## src/rtl/data_selector.sv

```systemverilog
`default_nettype none
// ============================================================================
// Module   : data_selector
// Purpose  : One-hot select multiplexer with a lowest-index-wins fallback for
//            multi-hot selects, plus registered copies and a sticky error flag.
// Revision : 1.0 - initial release
// ============================================================================
module data_selector #(
    parameter int SEL_WIDTH  = 4,
    parameter int DATA_WIDTH = 2
) (
    input  logic                  clk,
    input  logic                  rst,
    input  logic [SEL_WIDTH-1:0]  sel_in,
    input  logic [DATA_WIDTH-1:0] data_in [SEL_WIDTH],
    output logic [DATA_WIDTH-1:0] data_out,
    output logic                  data_out_valid,
    output logic                  multi_hot,
    output logic [DATA_WIDTH-1:0] data_out_q,
    output logic                  data_out_valid_q,
    output logic                  multi_hot_sticky
);

    localparam logic [SEL_WIDTH-1:0] c_one = SEL_WIDTH'(1);

    logic [SEL_WIDTH-1:0]  w_lowest;
    logic [DATA_WIDTH-1:0] w_masked [SEL_WIDTH];
    logic [DATA_WIDTH-1:0] w_data;

    // Two's-complement trick isolates the lowest set bit, so the AND-OR mux
    // below always sees a true one-hot (or zero) select.
    assign w_lowest = sel_in & (~sel_in + c_one);

    generate
        for (genvar gi = 0; gi < SEL_WIDTH; gi++) begin : g_mask
            assign w_masked[gi] = data_in[gi] & {DATA_WIDTH{w_lowest[gi]}};
        end
    endgenerate

    always_comb begin
        w_data = '0;
        for (int i = 0; i < SEL_WIDTH; i++) begin
            w_data = w_data | w_masked[i];
        end
    end

    assign data_out       = w_data;
    assign data_out_valid = |sel_in;
    // Any bit surviving after the lowest one is removed means multi-hot.
    assign multi_hot      = |(sel_in & ~w_lowest);

    logic [DATA_WIDTH-1:0] r_data_q;
    logic                  r_valid_q;
    logic                  r_sticky;

    always_ff @(posedge clk) begin
        if (rst) begin
            r_data_q  <= '0;
            r_valid_q <= 1'b0;
            r_sticky  <= 1'b0;
        end else begin
            r_data_q  <= w_data;
            r_valid_q <= data_out_valid;
            r_sticky  <= r_sticky | multi_hot;
        end
    end

    assign data_out_q       = r_data_q;
    assign data_out_valid_q = r_valid_q;
    assign multi_hot_sticky = r_sticky;

endmodule
`default_nettype wire

```

## config.mk

```make
export PLATFORM = asap7
export DESIGN_NAME = data_selector
export DESIGN_NICKNAME = d
export VERILOG_FILES = /design/src/rtl/data_selector.sv
export SDC_FILE = /design/constraint.sdc
export NUM_CORES = 1
export LEC_CHECK = 0
export ABC_AREA = 1
export BUFFER_PORTS_ARGS = -buffer_cell BUFx3_ASAP7_75t_R
export CORE_AREA = 3 3 7.1 7.3
export CORNER = TC
export CTS_CLUSTER_SIZE = 24
export DETAILED_ROUTE_END_ITERATION = 6
export DIE_AREA = 0 0 10.1 10.3
export HOLD_SLACK_MARGIN = 8.0
export PLACE_DENSITY = 0.57
export SYNTH_ARGS = -nofsm -noshare
export SYNTH_HDL_FRONTEND = slang
export SYNTH_SLANG_ARGS = --single-unit
```

## constraint.sdc

```tcl
# times in ps, capacitances in fF
create_clock -name clk -period 120 [get_ports clk]
set_clock_uncertainty 20 [all_clocks]
set_input_delay 12 -clock clk [delete_from_list [all_inputs] [get_ports clk]]
set_output_delay 12 -clock clk [all_outputs]
set_load 3 [all_outputs]
```

==> impl_results.md, run 1 <==
- Routed WL: approximately 140 microns
- Largest net degree at the start of global routing: 6
- Seq pwr share: 0.297
- RR Endpoint: multi_hot_sticky
- Register area: 1.17 sq um
- Vias per inst: roughly 3.8
- Worst min path class: in2reg
- Fmax: 6.63 GHz
- WL M3: 46 microns
- Fin cells: 107
- Cell family with most CP delay: simple AND/OR/NAND/NOR gates
- Cell total after placement: between 90 and 100
- FF-to-FF Start: multi_hot_sticky
- Synth area leaders: DFFHQNx1 27%, INVx1 13%, NOR2x1 12%
- Seq/Total Area, Yosys: 0.268
- Min-Delay Endpoint: data_out_q[1]
- Core Area: between 15 and 20 sq um
- CTS clk-pin slew, worst paths: between 9 and 10 ps
- Failing checks: negative setup slack
- Filler cell count: 109
- Routability cong.: approximately 0.49
- Net Sw Frac: 0.300
- Share of layout cells above drive strength 1: 0.571
- Post-layout min period: approximately 150 ps
- Crit path kind: in2out
- RSZ-0062 raised after global routing: true
- Synth Area per Inst: between 0.1 and 0.15 sq um
- Warnings, synthesis: 1
- Buf+Inv Stages, Crit Path: 2
- CP required: 88 ps
- Max-slew headroom: 0.908
- Crit path capture type: output port
- Area fraction of the dominant cell type after synthesis: 0.268
- Worst skew pair latency: about 34 ps
- CP Launch Type: input pin
- Clock Tree Root: BUFx2
- N_diodes: 0
- Period utilisation layout: 1.26
- Global route total overflow: 0
- Worst-Margin Slew: between 20 and 30 ps
- DRC errors left: 0
- Hold slack: 3.50 ps
- Largest stage delay, worst path: 22 ps
- Wire length per cell: 1.28 microns
- Row Count: 15
- Synthesized area: about 4.4 sq um
- Wl on M2: roughly 29 microns
- Cts bufs inserted: 3
- Syn nets: 55
- Die ar.: roughly 100 sq um
- Register bit total from synthesis: 4
- Drt pass-1 iters: 2
- Mapped Cells: 41
- Clock power share: 0.276
- CTS Hold Bufs: 3
- Final Hold Viols: 0
- NumNets Final: 93
- Worst path cell trace: BUFx12f, NOR2x2, NAND2x2, NOR2x1, NOR2x1, NAND2x1, BUFx3
- Reg2reg path depth: 2
- Hold Path Origin: data_in[1]
- Arr. time, crit path: 119 ps
- VDD IR max: about 4.6 mV
- Worst Hold Depth: 4
- Max-slew violation count: 0
- Wire length on M4: 49 microns
- Distinct cells, synth: 12
- First-pass GRT wire length: ~210 microns
- Crit-path slowest cell: BUFx3
- FF-to-FF setup slack: 3 ps
- Via count: 408
- Port Buffers: 21
- Area grow syn2layout: 104%
- Multi-input logic area: roughly 2.7 sq um
- Longest Clk Path Bufs: 2
- H-tree depth: 1
- CP max FO: 5
- Die Span X: roughly 10 microns
- Yosys top cell by area: DFFHQNx1
- DPL Wire Length: ~130 microns
- Leakage power: approximately 0.0082 uW
- Logic pwr share: 0.427
- Crit path top cell by count: NOR2x1
- Max-cap violations: 0
- Tot GR Track Use: 0.0176
- Final setup margin: -30.9 ps
- Clock sink total: 4
- Die Span Y: around 10 microns
- Tot Pwr: ~150 uW
- Outcome: complete, but fails checks
- IO Pins: 22
- Net Switching: between 40 and 50 uW
- Number of global-route vias before repair: around 440
- CTS tree: done
- Setup violators final: 9
- Iter 0 DRT Violations: 1
- Pint: between 100 and 150 uW
- Antenna viol nets, final: 0
- Starting Density: 0.266
- Power per Cell Area: about 16000 mW/mm^2
-- power groups by stage --
stage,logic [uW],registers (uW),clock network [uW]
CTS,61.6,43.2,41.0
finish,62.2,43.2,40.2
detailed placement,50.7,44.1,0
global placement,50.5,44.2,0
global route,65.3,43.3,42.7
floorplan,23.7,44.1,0
-- stage by stage --
stage	setup slack [ps]	cell area, sq um	TNS, ps	utilization
2_1_floorplan	-2.93	4.36	-9.61	-
3_3_place_gp	-42.7	7.48	-280	0.456
3_5_place_dp	-42.5	7.48	-281	0.456
4_1_cts	-34.0	8.73	-229	0.532
5_1_grt	-37.8	8.91	-259	0.543
6_report	-30.9	8.91	-222	0.543
-- cell type report --
class | instances | area share
Tap cell | 30 | 0.0982
Multi-Input combinational cell | 24 | 0.301
Inverter | 13 | 0.0671
Timing Repair Buffer | 33 | 0.378
Sequential cell | 4 | 0.131
Clock buffer | 3 | 0.0245
-- worst register-to-register path, delay by kind of cell (launching register included) --
kind / cells / stage delay [ps]
buffers and inverters: 1 / 23
AO/OA/AOI/OAI: 1 / 10
flip-flops: 1 / 51
-- sequential cells by signal (all words and copies together) (netlist names) --
register / flops
data_out_q: 2
data_out_valid_q: 1
multi_hot_sticky: 1
-- worst max-delay path by stage --
stage | from | end | cells past startpoint
finish | sel_in[0] | data_out[1] | 7
global route | sel_in[0] | data_out[1] | 7
CTS | sel_in[1] | data_out[0] | 7
detailed placement | sel_in[0] | data_out[1] | 7
global placement | sel_in[0] | data_out[1] | 7
floorplan | sel_in[0] | data_out[0] | 5
-- cell families after synthesis --
family                   after synthesis  synth area share
AND/OR/NAND/NOR                       17             0.408
buffers and inverters                 13             0.130
AO/OA/AOI/OAI                          6             0.161
flip-flops                             4             0.268
adder cells (fa/ha/maj)                1            0.0334
-- cells in the mapped netlist (all sizes together) --
cell	number
AOI21	4
OAI21	2
AND2	1
INV	13
OR4	1
DFFHQN	4
NAND2	6
NAND3	2
MAJ	1
NOR2	7
-- placed cells by master, fill, tap and decap left out --
master,Yosys,final
AND2x2,1,1
BUFx3,0,25
NOR2x2,1,2
NAND2x1,5,5
MAJx3,1,1
NOR2x1,6,5
NAND2x2,1,1
BUFx6f,0,3
DFFHQNx1,4,4
INVx1,13,11
NAND3x1,2,2
OR4x2,1,1
BUFx2,0,6
AOI21x1,4,4
INVx2,0,2
OAI21x1,2,2
BUFx12f,0,2
-- metal layers --
metal / part of all wire / up-vias / global-route usage
M1: - / 193 / -
M2: 0.21 / 178 / 0.0217
M3: 0.34 / 27 / 0.0235
M4: 0.36 / 10 / 0.0346
M5: 0.080 / 0 / 0.0118
M6: 0 / 0 / 0
M7: 0 / - / 0
-- what timing repair did --
item	4_1_cts	5_1_grt
gates resized for setup	8	3
endpoints found under the hold margin	4	1
endpoints found under the setup margin	8	8
setup buffers	4	1
pin swaps	6	7
No activity file was read; power rests on OpenSTA's default activity.
==> inputs of run 2 (changes only) <==
--- a/config.mk
+++ b/config.mk
@@ -13,7 +13,7 @@
 export DETAILED_ROUTE_END_ITERATION = 6
 export DIE_AREA = 0 0 10.1 10.3
 export HOLD_SLACK_MARGIN = 8.0
-export PLACE_DENSITY = 0.57
+export PLACE_DENSITY = 0.55
 export SYNTH_ARGS = -nofsm -noshare
 export SYNTH_HDL_FRONTEND = slang
 export SYNTH_SLANG_ARGS = --single-unit
==> constraint.sdc (replaced) <==
# times in ps, capacitances in fF
create_clock -name clk -period 160 [get_ports clk]
set_clock_uncertainty 20 [all_clocks]
set_input_delay 16 -clock clk [delete_from_list [all_inputs] [get_ports clk]]
set_output_delay 16 -clock clk [all_outputs]
set_load 3 [all_outputs]
==> run 2 against run 1 <==
Net effect: the run now ends clean; cell area grew 0.65%; critical endpoint is now data_out[0]; first-iteration DRC count is the same; global-route usage is essentially flat; critical path depth is the same; worst setup slack gained 33 ps; sequential share of layout area shrank 0.085 points; final cell count grew 2.8%; highest routed layer unchanged.
==> impl_results.md, run 2 (same netlist as run 1, synthesis figures left out) <==
- Post-layout min period: around 160 ps
- Via count: 406 (-0.49%)
- Vias per inst: 3.69 (-3.2%)
- Net Sw Frac: 0.299 (-0.00124)
- Core Area: 16.4 sq um (unchanged)
- Starting Density: 0.266 (unchanged)
- Crit-path slowest cell: BUFx3
- Clock sink total: 4 (unchanged)
- Global route total overflow: 0 (unchanged)
- Max-cap violations: 0 (unchanged)
- Pre-CTS setup slack: -9.59 ps (+32.9 ps)
- Final Hold Viols: 0 (unchanged)
- Worst skew pair latency: 34 ps (about the same)
- CTS clk-pin slew, worst paths: 9 ps (about the same)
- Largest net degree at the start of global routing: 6 (unchanged)
- Iter 0 DRT Violations: 1 (unchanged)
- Commonest non-fill, non-tap cell in the layout: BUFx3
- Reg2reg path depth: 2 (unchanged)
- CP Launch Type: input pin
- Area grow syn2layout: 106%
- Setup violators final: 0 (-9)
- Final setup margin: 2.47 ps (+33.4 ps)
- Max-slew violation count: 0 (unchanged)
- Clock Tree Root: BUFx2
- Clock power share: 0.274 (-0.002)
- Worst Setup SP: sel_in[0]
- Seq pwr share: 0.294 (-0.003)
- H-tree depth: 1 (unchanged)
- Cell total after placement: 97 (+1.0%)
- Share of layout cells above drive strength 1: 0.588 (+0.0161)
- Period utilisation layout: 0.985
- Port Buffers: 21 (unchanged)
- N_diodes: 0 (unchanged)
- Leakage power: 0.00794 uW (-3.0%)
- Worst-Margin Slew: 30.2 ps (+0.884 ps)
- Fin cells: 110 (+2.8%)
- Worst path cell trace: BUFx12f, NOR2x2, NAND2x2, NOR2x1, NOR2x1, NAND2x1, BUFx3
- CP Capture Point: data_out[0]
- Routability cong.: 0.462 (-5.5%)
- Worst min path class: in2reg
- Logic pwr share: 0.432 (+0.005)
- Fin area: 8.97 sq um (+0.65%)
- Largest stage delay, worst path: 22 ps (about the same)
- Placed cell areas: 7.51 sq um (+0.39%)
- Layout Utilization: 0.547 (+0.00356)
- Crit path top cell by count: NOR2x1
- Outcome: finished clean
- Crit path capture type: output port
- Max-slew headroom: 0.905 (-0.00276)
- Most frequent cells in the layout: 29 x BUFx3, 11 x INVx1, 8 x BUFx2
- Tot GR Track Use: 0.0176 (+0.0000670)
- FF-to-FF Start: multi_hot_sticky
- RR Endpoint: multi_hot_sticky
- Crit path kind: in2out
- Number of global-route vias before repair: 481 (+9.1%)
- Antenna viol nets, final: 0 (unchanged)
- DRC errors left: 0 (unchanged)
- Pint: 77.3 uW (-24%)
- CTS tree: done
- Wire length per cell: 1.21 microns (-5.6%)
- RSZ-0062 raised after global routing: true
- CP max FO: 5 (unchanged)
- Power per Cell Area: 12300 mW/mm^2 (-25%)
- NumNets Final: 96 (+3.2%)
- IO Pins: 22 (unchanged)
- Die Span Y: 10.3 microns (unchanged)
- Filler cell count: 103 (-5.5%)
- Row Count: 15 (unchanged)
- Max reg flops: 2 (unchanged)
- Fmax: between 6 and 7 GHz
- DPL Wire Length: 123 microns (-1.9%)
- Drt pass-1 iters: 4 (+2)
- First-pass GRT wire length: 211 microns (+0.96%)
- Arr. time, crit path: 122 ps (+3 ps)
- Die ar.: 104 sq um (unchanged)
- VDD IR max: 3.48 mV (-24%)
- Cts bufs inserted: 3 (unchanged)
- Longest Clk Path Bufs: 2 (unchanged)
- Die Span X: 10.1 microns (unchanged)
- Routed WL: 133 microns (-2.9%)
- CP required: 124 ps (+36 ps)
- Net Switching: 32.9 uW (-25%)
- FF-to-FF setup slack: 43 ps (+40 ps)
run 2: per-layer routing:
metal	up-vias	track usage	wire length, microns
M7	-	0	0
M2	168	0.0214	30
M4	12	0.0295	40
M3	27	0.0250	44
M1	199	-	-
M5	0	0.0156	18
M6	0	0	0
run 2: per-stage QoR:
stage / total power [uW] / TNS, ps / hold slack [ps]
floorplan: 50.8 / 0 / -9.29
global placement: 71.5 / -33.3 / 11.9
detailed placement: 71.5 / -38.8 / 11.8
CTS: 110 / -1.50 / 11.0
global route: 115 / -7.28 / 11.0
finish: 110 / 0 / 11.4
run 2: final cells by class:
class,count,area (sq um),share of cell area
Timing Repair Buffer,36,3.43,0.382
Multi-Input combinational cell,24,2.68,0.299
Sequential cell,4,1.17,0.130
Tap cell,30,0.875,0.0976
Inverter,13,0.598,0.0667
Clock buffer,3,0.219,0.0244
run 2: repair_timing:
action	CTS	global route
endpoints found under the hold margin	4	0
gates resized for setup	7	2
setup endpoints to repair	4	3
hold buffers	5	0
setup buffers	4	1
pin swaps	8	5
run 2: critical path, delay by kind of cell:
family | cells | cell delay [ps]
buf+inv | 2 | 36
simple gates | 5 | 67
run 2: worst min path at each step:
stage,start,slack [ps],endpoint,cells after the start
after floorplan,rst,-9,data_out_q[0],1
after global placement,rst,12,multi_hot_sticky,2
after detailed placement,rst,12,multi_hot_sticky,2
after CTS,sel_in[1],11,data_out_valid_q,3
after global routing,sel_in[1],11,data_out_valid_q,3
final,sel_in[1],11,data_out_valid_q,3
run 2: power by group through the flow:
stage	clock network, uW	logic (uW)	registers [uW]
after floorplan	0	17.8	33.1
after global placement	0	38.3	33.1
after detailed placement	0	38.4	33.1
after CTS	30.9	46.8	32.4
after global routing	31.9	50.1	32.5
final	30.1	47.6	32.4
==> inputs of run 3 (changes only) <==
--- a/config.mk
+++ b/config.mk
@@ -14,6 +14,7 @@
 export DIE_AREA = 0 0 10.1 10.3
 export HOLD_SLACK_MARGIN = 8.0
 export PLACE_DENSITY = 0.55
+export SETUP_SLACK_MARGIN = 40.0
 export SYNTH_ARGS = -nofsm -noshare
 export SYNTH_HDL_FRONTEND = slang
 export SYNTH_SLANG_ARGS = --single-unit
==> run 3 against run 2 <==
Net effect: combinational power is 3% higher; die area unchanged; non-clock buffer count shrank 2; clock-buffer cell count is the same; critical path depth unchanged; global-route usage down 0.12 points; worst setup slack worse by 1.5 ps; largest cell class unchanged.
==> impl_results.md, run 3 (same netlist as run 1, synthesis figures left out) <==
- Final Hold Viols: 0 (unchanged)
- Cell family with most CP delay: simple AND/OR/NAND/NOR gates
- NumNets Final: 94 (-2.1%)
- Routability cong.: 0.481 (+4.0%)
- Power per Cell Area: 12300 mW/mm^2 (-0.16%)
- Crit-path slowest cell: BUFx3
- Max-slew headroom: 0.908 (+0.00210)
- Die Span X: 10.1 microns (unchanged)
- Cts bufs inserted: 3 (unchanged)
- Share of layout cells above drive strength 1: 0.577 (-0.0106)
- Worst-Margin Slew: 29.6 ps (-0.672 ps)
- Largest net degree at the start of global routing: 6 (unchanged)
- Area grow syn2layout: 108%
- Setup violators final: 0 (unchanged)
- Fin area: 9.08 sq um (+1.3%)
- Period utilisation layout: 0.994 (+0.00936)
- DPL Wire Length: 123 microns (+0.33%)
- RSZ-0062 raised after global routing: true
- Commonest non-fill, non-tap cell in the layout: BUFx3
- CP max FO: 5 (unchanged)
- Arr. time, crit path: 123 ps (+2 ps)
- DRC errors left: 0 (unchanged)
- Tot GR Track Use: 0.0164 (-0.00125)
- CTS clk-pin slew, worst paths: 10 ps (about the same)
- Via count: 410 (+0.99%)
- Max-slew violation count: 0 (unchanged)
- Fmax: 6.29 GHz (-0.94%)
- Filler cell count: 92 (-11%)
- CP Launch Type: input pin
- Largest stage delay, worst path: 22 ps (about the same)
- Longest Clk Path Bufs: 2 (unchanged)
- Routed WL: 135 microns (+1.5%)
- Iter 0 DRT Violations: 1 (unchanged)
- H-tree depth: 1 (unchanged)
- Max-cap violations: 0 (unchanged)
- Antenna viol nets, final: 0 (unchanged)
- Starting Density: 0.266 (unchanged)
- VDD IR max: 2.73 mV (-22%)
- Crit path top cell by count: NOR2x1
- Buf+Inv Stages, Crit Path: 2 (unchanged)
- Post-layout min period: 159 ps (+1.50 ps)
- First-pass GRT wire length: 194 microns (-8.1%)
- Row Count: 15 (unchanged)
- Placed cell areas: 7.33 sq um (-2.3%)
- Die ar.: 104 sq um (unchanged)
- Core Area: 16.4 sq um (unchanged)
- Crit path kind: in2out
- CTS Hold Bufs: 3 (-2)
- Crit path capture type: output port
- Worst path cell trace: BUFx12f, NOR2x2, NAND2x2, NOR2x1, NOR2x1, NAND2x1, BUFx3
- Vias per inst: 3.80 (+2.9%)
- Leakage power: 0.00835 uW (+5.1%)
- Clock Tree Root: BUFx2
- Drt pass-1 iters: 2 (-2)
- IO Pins: 22 (unchanged)
- Worst skew pair latency: 34 ps (about the same)
- Worst min path class: in2reg
- CP required: 124 ps (about the same)
- Clock sink total: 4 (unchanged)
- Max reg flops: 2 (unchanged)
- Port Buffers: 21 (unchanged)
- Wire length per cell: 1.25 microns (+3.4%)
- Most frequent cells in the layout: 24 x BUFx3, 11 x INVx1, 6 x BUFx2
- N_diodes: 0 (unchanged)
- Layout Utilization: 0.554 (+0.00711)
- Die Span Y: 10.3 microns (unchanged)
- CTS tree: done
- Outcome: finished clean
- Global route total overflow: 0 (unchanged)
- Number of global-route vias before repair: 426 (-11%)
-- run 3: power breakdown --
part | internal [uW] | switching, uW
sequential | 31.7 | 0.678
combinational | 28.0 | 21.2
clock | 18.8 | 11.0
-- run 3: area by class of cell --
type                            instances  area, sq um  area share
Sequential cell                         4         1.17       0.128
Inverter                               13        0.598      0.0658
Timing Repair Buffer                   34         3.54       0.390
Clock buffer                            3        0.219      0.0241
Multi-Input combinational cell         24         2.68       0.295
Tap cell                               30        0.875      0.0963
-- run 3: worst paths after layout --
check | startpoint | end | slack, ps | cells past startpoint
worst max-delay path | sel_in[0] | data_out[1] | 1 | 7
worst min-delay path | data_in[1] | data_out_q[1] | 4 | 4
worst max register to register | multi_hot_sticky | multi_hot_sticky | 27 | 3
worst min register to register | multi_hot_sticky | multi_hot_sticky | 60 | 3
-- run 3: what timing repair did --
| action | in CTS | in global routing |
|---|---|---|
| pin swaps | 8 | 6 |
| setup endpoints to repair | 8 | 11 |
| setup buffers | 5 | 2 |
| resized for setup | 10 | 3 |
| endpoints found under the hold margin | 4 | 2 |
-- run 3: layer usage --
metal / vias up / track usage / wire, microns / share of wire
M6: 0 / 0 / 0 / 0
M7: - / 0 / 0 / 0
M3: 25 / 0.0196 / 41 / 0.30
M1: 195 / - / - / -
M2: 178 / 0.0184 / 31 / 0.23
M4: 12 / 0.0389 / 52 / 0.39
M5: 0 / 0.00988 / 10 / 0.074
-- run 3: worst reg2reg max path: stages, from the launching register on --
cell and delay [ps]:
DFFHQNx1 51, BUFx3 23, BUFx6f 16, AOI21x1 10
-- run 3: per-stage QoR --
step / hold WS (ps) / total power [uW] / cells / setup WS [ps] / TNS, ps
2_1_floorplan: -9.29 / 50.8 / 41 / 29.1 / 0
3_3_place_gp: 12.2 / 70.1 / 95 / -13.3 / -34.4
3_5_place_dp: 11.9 / 70.1 / 95 / -13.1 / -35.7
4_1_cts: 4.25 / 109 / 106 / -0.474 / -0.474
5_1_grt: 4.15 / 115 / 108 / -7.01 / -12.7
6_report: 3.73 / 111 / 108 / 0.974 / 0
